--- config.mk ---
export PLATFORM = ihp-sg13g2
export DESIGN_NAME = mod_reduce_stage_flat
export DESIGN_NICKNAME = d
export VERILOG_FILES = /design/src/rtl/mod_reduce_stage_pkg.sv /design/src/rtl/mod_reduce_stage_if.sv /design/src/rtl/mod_reduce_stage_chunk_sub.sv /design/src/rtl/mod_reduce_stage.sv /design/src/flat_wrapper.sv
export SDC_FILE = /design/constraint.sdc
export NUM_CORES = 2
export LEC_CHECK = 0
export BUFFER_PORTS_ARGS = -buffer_cell sg13g2_buf_2
export CAP_MARGIN = 10
export CORE_MARGIN = 20
export CORE_UTILIZATION = 55
export CTS_BUF_LIST = sg13g2_buf_16
export CTS_CLUSTER_DIAMETER = 60
export DETAILED_ROUTE_END_ITERATION = 10
export GPL_TIMING_DRIVEN = 0
export PLACE_DENSITY = 0.79
export SLEW_MARGIN = 20
export SYNTH_ARGS = -nofsm -noshare
export SYNTH_HDL_FRONTEND = slang
export SYNTH_SLANG_ARGS = --single-unit
--- constraint.sdc ---
create_clock -name clk -period 4.1 [get_ports clk]
set_clock_uncertainty 0.05 [all_clocks]
set_input_delay 0.41 -clock clk [delete_from_list [all_inputs] [get_ports clk]]
set_output_delay 0.41 -clock clk [all_outputs]
set_load 0.05 [all_outputs]
--- src/rtl/mod_reduce_stage_pkg.sv ---
// Shared widths, FSM encoding and chunk-offset helper for the modular reduction stage.
package mod_reduce_stage_pkg;

  localparam int WIDTH  = 384;
  localparam int CHUNK  = 64;
  localparam int NCHUNK = WIDTH / CHUNK;
  localparam int CNT_W  = $clog2(NCHUNK);

  typedef enum logic [1:0] {
    ST_IDLE = 2'd0,
    ST_SUB  = 2'd1,
    ST_SEL  = 2'd2,
    ST_DONE = 2'd3
  } state_e;

  // Bit offset of chunk k inside a WIDTH-wide operand.
  function automatic int chunk_lsb(input logic [CNT_W-1:0] k);
    return int'(k) * CHUNK;
  endfunction

endpackage

--- src/rtl/mod_reduce_stage_if.sv ---
// Request/result bundle between the modular adder, this stage and the field-op controller.
interface mod_reduce_stage_if;
  import mod_reduce_stage_pkg::*;

  logic             start;
  logic [WIDTH:0]   sum_in;
  logic [WIDTH-1:0] modulus;
  logic [WIDTH-1:0] result;
  logic             busy;
  logic             done;

  modport master (
    output start, sum_in, modulus,
    input  result, busy, done
  );

  modport slave (
    input  start, sum_in, modulus,
    output result, busy, done
  );

endinterface

--- src/rtl/mod_reduce_stage_chunk_sub.sv ---
// One CHUNK-bit slice of the S - M borrow chain.
module chunk_sub
  import mod_reduce_stage_pkg::*;
(
  input  logic [CHUNK-1:0] i_a,
  input  logic [CHUNK-1:0] i_b,
  input  logic             i_bin,
  output logic [CHUNK-1:0] o_d,
  output logic             o_bout
);

  logic [CHUNK:0] w_diff;

  // Extra top bit of the widened difference is the outgoing borrow.
  assign w_diff = {1'b0, i_a} - {1'b0, i_b} - {{CHUNK{1'b0}}, i_bin};
  assign o_d    = w_diff[CHUNK-1:0];
  assign o_bout = w_diff[CHUNK];

endmodule

--- src/rtl/mod_reduce_stage.sv ---
// Conditional subtract S mod M (S < 2M), S - M computed CHUNK bits per cycle.
module mod_reduce_stage
  import mod_reduce_stage_pkg::*;
(
  input  logic               clk,
  input  logic               resetn,
  mod_reduce_stage_if.slave  bus
);

  localparam logic [CNT_W-1:0] LAST_CNT = CNT_W'(NCHUNK - 1);

  state_e           r_state;
  state_e           w_state_nxt;
  logic [WIDTH:0]   r_s;
  logic [WIDTH-1:0] r_m;
  logic [WIDTH-1:0] r_d;
  logic [WIDTH-1:0] r_result;
  logic             r_borrow;
  logic [CNT_W-1:0] r_cnt;
  logic             r_busy;
  logic             r_done;

  int               w_lsb;
  logic [CHUNK-1:0] w_a;
  logic [CHUNK-1:0] w_b;
  logic [CHUNK-1:0] w_d;
  logic             w_bout;
  logic             w_accept;
  logic             w_last;
  logic             w_ge;

  assign w_lsb    = chunk_lsb(r_cnt);
  assign w_a      = r_s[w_lsb +: CHUNK];
  assign w_b      = r_m[w_lsb +: CHUNK];
  assign w_accept = bus.start & ((r_state == ST_IDLE) | (r_state == ST_DONE));
  assign w_last   = (r_cnt == LAST_CNT);
  // A set carry bit means S >= 2^WIDTH > M, so the subtract applies regardless of borrow.
  assign w_ge     = r_s[WIDTH] | ~r_borrow;

  chunk_sub u_chunk_sub (
    .i_a    (w_a),
    .i_b    (w_b),
    .i_bin  (r_borrow),
    .o_d    (w_d),
    .o_bout (w_bout)
  );

  // FSM state register.
  always_ff @(posedge clk or negedge resetn) begin
    if (!resetn) begin
      r_state <= ST_IDLE;
    end else begin
      r_state <= w_state_nxt;
    end
  end

  // Next-state decode; DONE accepts a new start just like IDLE.
  always_comb begin
    w_state_nxt = r_state;
    case (r_state)
      ST_IDLE: begin
        if (w_accept) begin
          w_state_nxt = ST_SUB;
        end else begin
          w_state_nxt = ST_IDLE;
        end
      end
      ST_SUB: begin
        if (w_last) begin
          w_state_nxt = ST_SEL;
        end else begin
          w_state_nxt = ST_SUB;
        end
      end
      ST_SEL: begin
        w_state_nxt = ST_DONE;
      end
      ST_DONE: begin
        if (w_accept) begin
          w_state_nxt = ST_SUB;
        end else begin
          w_state_nxt = ST_IDLE;
        end
      end
      default: begin
        w_state_nxt = ST_IDLE;
      end
    endcase
  end

  // Operand capture, chunked subtract and final select.
  always_ff @(posedge clk or negedge resetn) begin
    if (!resetn) begin
      r_s      <= '0;
      r_m      <= '0;
      r_d      <= '0;
      r_result <= '0;
      r_borrow <= 1'b0;
      r_cnt    <= '0;
    end else if (w_accept) begin
      r_s      <= bus.sum_in;
      r_m      <= bus.modulus;
      r_borrow <= 1'b0;
      r_cnt    <= '0;
    end else if (r_state == ST_SUB) begin
      r_d[w_lsb +: CHUNK] <= w_d;
      r_borrow            <= w_bout;
      r_cnt               <= w_last ? '0 : r_cnt + 1'b1;
    end else if (r_state == ST_SEL) begin
      r_result <= w_ge ? r_d : r_s[WIDTH-1:0];
    end else begin
      r_result <= r_result;
    end
  end

  // Status flags registered from the next state so they line up with r_state.
  always_ff @(posedge clk or negedge resetn) begin
    if (!resetn) begin
      r_busy <= 1'b0;
      r_done <= 1'b0;
    end else begin
      r_busy <= (w_state_nxt == ST_SUB) | (w_state_nxt == ST_SEL);
      r_done <= (w_state_nxt == ST_DONE);
    end
  end

  assign bus.result = r_result;
  assign bus.busy   = r_busy;
  assign bus.done   = r_done;

endmodule

--- src/flat_wrapper.sv ---
// flat-port wrapper written by rule: the top's interface ports become plain ports
module mod_reduce_stage_flat import mod_reduce_stage_pkg::*;
  (clk, resetn, bus_start, bus_sum_in, bus_modulus, bus_result, bus_busy, bus_done);
  mod_reduce_stage_if bus_i ();
  input  logic clk;
  input  logic resetn;
  input wire logic [$bits(bus_i.start)-1:0] bus_start;
  input wire logic [$bits(bus_i.sum_in)-1:0] bus_sum_in;
  input wire logic [$bits(bus_i.modulus)-1:0] bus_modulus;
  output wire logic [$bits(bus_i.result)-1:0] bus_result;
  output wire logic [$bits(bus_i.busy)-1:0] bus_busy;
  output wire logic [$bits(bus_i.done)-1:0] bus_done;
  assign bus_i.start = bus_start;
  assign bus_i.sum_in = bus_sum_in;
  assign bus_i.modulus = bus_modulus;
  assign bus_result = bus_i.result;
  assign bus_busy = bus_i.busy;
  assign bus_done = bus_i.done;
  mod_reduce_stage u_core (.clk(clk), .resetn(resetn), .bus(bus_i));
endmodule
==> results.cfg <==
[floorplan]
start_util_pct = 55.4
ios = 1158
core_area_um2 = 250000
tap_cells = 0
dieHeight_um = 542
dieArea_um2 = 294000
die_x_um = 542
rows = 132

[placement]
place_ws_ns = -4.66
numPortBuffers = 1157
placed_area_um2 = 154000
finalWeightedCongestion = 0.623
dp.final_hpwl_um = 458000

[sta]
drv_fanout = 7
hold_viol = 0
slew_viol_final = 0
min_period_over_period_pct = 103
setup_violations = 27
fin_crit_ns = 4.23
rsz0062_at_grt = yes
worst_pin_slew_ns = 1.01
post-route-worst-setup-slack_ns = -0.126
max_slew_margin_pct = 59.8
max_freq_ghz = 0.237

[clocking]
cts-root-buf = buf_16
htreeDepth = 5
clock_latency_ns = 0.47
tritoncts = built
cts_sinks = 1545
cts_buffer_depth = 4
cts_made_buffers = 256
cts.clk_slew.worst_paths_ns = 0.03

[critical_path]
startpoint = u_core.r_cnt[2]$_DFFE_PN0P_
path_delay_family = compound AO/OA/AOI/OAI gates
crit_path_end = u_core.r_d[373]$_DFFE_PN0P_
rr_startpoint = u_core.r_cnt[2]$_DFFE_PN0P_
crit_cells = 25
crit_arrival_ns = 4.47
cp-end-kind = flop
ff2ff_setup_slack_ns = -0.13
ff2ff_path_depth = 25
cp_common_cell = buf_2
slowest_delay_ns = 0.29
path_max_fanout = 8
cp.required_ns = 4.35
crit_type = flop to flop
critical_path.slowest_cell = buf_2
cp-start-kind = flop
r2r-end = u_core.r_d[373]$_DFFE_PN0P_
cp.buffers_inverters = 9

[global_route]
grt_pass1_vias = 73373
grt_pass1_wl_um = 785000
grt_overflow_total = 0
grt_max_degree = 17
antenna_found_initial = 17
track_usage_pct = 25.4

[routing]
routed_wl_um = 627000
drt_iter0_drc = 12175
routed_via_density = 7.92
antenna_left = 0
post_drt_wl_per_cell_um = 59.8
wl_metal2_um = 228000
drc = 0
wl_metal3_um = 266000
route.metal4.wl_um = 109000
dr.pass1.iters = 5
via_count = 83151

[synth]
synthSimpleGateAreaFrac_pct = 12.7
synthXorXnorAreaFrac_pct = 1.64
synth_mux_area_share_pct = 11.8
syn_area_um2 = 139000
syn_avg_cell_area_um2 = 18.6
synth_compound_gate_area_share_pct = 13.2
syn_nets = 8226
ys_seq_area_share_pct = 54.6
yosysWarnings = 1
ys_types = 41
ys_seq_elements = 1545
synth_comb_area_leader = compound AO/OA/AOI/OAI gates
synthCells = 7454

[run_status]
status = complete, but fails checks
violations = fanout limit, setup timing

[final_layout]
num-nets-final = 11183
syn_to_final_growth_pct = 32.1
drive_gt1_share_pct = 19.0
stdcell_area_um2 = 183000

[flow_run]
maxCapViolations = 0

[hold_path]
min-delay-start = bus_modulus[191]
min_path_type = input pin to flop
-- Yosys cell counts (all sizes together) --
library cell     n  share of area (%)
a21oi          549                3.7
mux4            22               0.60
xor2            61               0.64
xnor2           96                1.0
nand4           19               0.15
nor2           135               0.72
nor3            53               0.36
nand2          983                5.2
mux2           853                 11
a21o            60               0.55
or3             11               0.10
or2            106               0.70
nor2b          191                1.2
nand2b         118               0.78
inv            101               0.40
nand3b           7              0.064
and3            11               0.10
nand3           47               0.31
and2           438                2.9
or4              7              0.075
a22oi          166                1.3
o21ai         1125                7.4
a221oi          31               0.32
dlygate4sd2     12               0.13
and4             3              0.031
dfrbpq        1545                 55
buf            695                5.6
nor4             9              0.071
-- worst register-to-register path: cells and delay by family (launching register included) --
family	cells	stage delay [ns]
flops	1	0.22
buf+inv	9	1.32
simple gates	7	0.83
compound gates	8	1.39
xor+xnor	1	0.22
-- worst min-delay path by stage --
| stage | endpoint | depth (start not counted) |
|---|---|---|
| after floorplan | u_core.r_d[0]$_DFFE_PN0P_ | 2 |
| after CTS | u_core.r_s[103]$_DFFE_PN0P_ | 2 |
| after global placement | u_core.r_d[152]$_DFFE_PN0P_ | 2 |
| after detailed placement | u_core.r_d[298]$_DFFE_PN0P_ | 2 |
| final | u_core.r_m[191]$_DFFE_PN0P_ | 2 |
| after global routing | u_core.r_m[191]$_DFFE_PN0P_ | 2 |
-- metal layers --
layer | vias to the layer above | global-route usage (%) | part of all wire [%]
Metal1 | 32808 | - | -
Metal2 | 39478 | 50.2 | 36
Metal3 | 9616 | 40.5 | 42
Metal4 | 1249 | 9.67 | 17
Metal5 | - | 2.58 | 3.8
-- registers in the layout, summed over array words and instances (netlist names) --
signal / flops
u_core.r_s: 385
u_core.bus.result: 384
u_core.r_d: 384
u_core.r_m: 384
u_core.r_cnt: 3
u_core.r_state: 2
u_core.bus.busy: 1
u_core.bus.done: 1
u_core.r_borrow: 1
-- per-stage QoR --
step / util, % / hold WS [ns] / instances / TNS [ns]
after floorplan: - / 0.211 / 7454 / 0
after global placement: 59.6 / 0.219 / 8611 / -
after detailed placement: 61.7 / 0.225 / 9324 / -1177.85
after CTS: 71.4 / 0.0000496 / 10246 / 0
after global routing: 73.1 / -0.0169 / 10469 / -7.43
final: 73.2 / 0.105 / 10493 / -0.983
-- placed cells by master, fill, tap and decap left out, types with 166 or more instances in the layout --
cell type	n
nor2b_1	185
dlygate4sd3_1	598
a22oi_1	166
mux2_1	852
o21ai_1	1125
buf_16	371
dfrbpq_1	1542
nand2_1	961
buf_1	1232
a21oi_1	504
buf_2	1264
and2_1	436
-- area by class of cell --
type	instances	area (um2)
Fill cell	9425	67100
Timing Repair Buffer	2710	30100
Multi-Input combinational cell	5101	54900
Sequential cell	1545	75700
Antenna cell	32	174
Clock inverter	26	187
Buffer	696	8710
Inverter	101	568
Clock buffer	282	12800
-- logic make-up (layout without fill, tap and decap cells) --
group / Yosys count / in the layout
AOI/OAI and AO/OA: 1931 / 1931
xor gates and xnor gates: 157 / 157
buffers and inverters: 808 / 3815
DFF: 1545 / 1545
muxes: 875 / 875
other: 0 / 32
and+or+nand+nor: 2138 / 2138
-- timing repair --
action	4_1_cts	5_1_grt
setup endpoints to repair	389	203
gates resized for setup	387	192
pin swaps	70	128
hold buffers	502	96
setup buffers	115	132
endpoints found under the hold margin	502	96
Power is not shown: default switching activity piles up to over one toggle a cycle in this logic, so the estimate is an artifact.
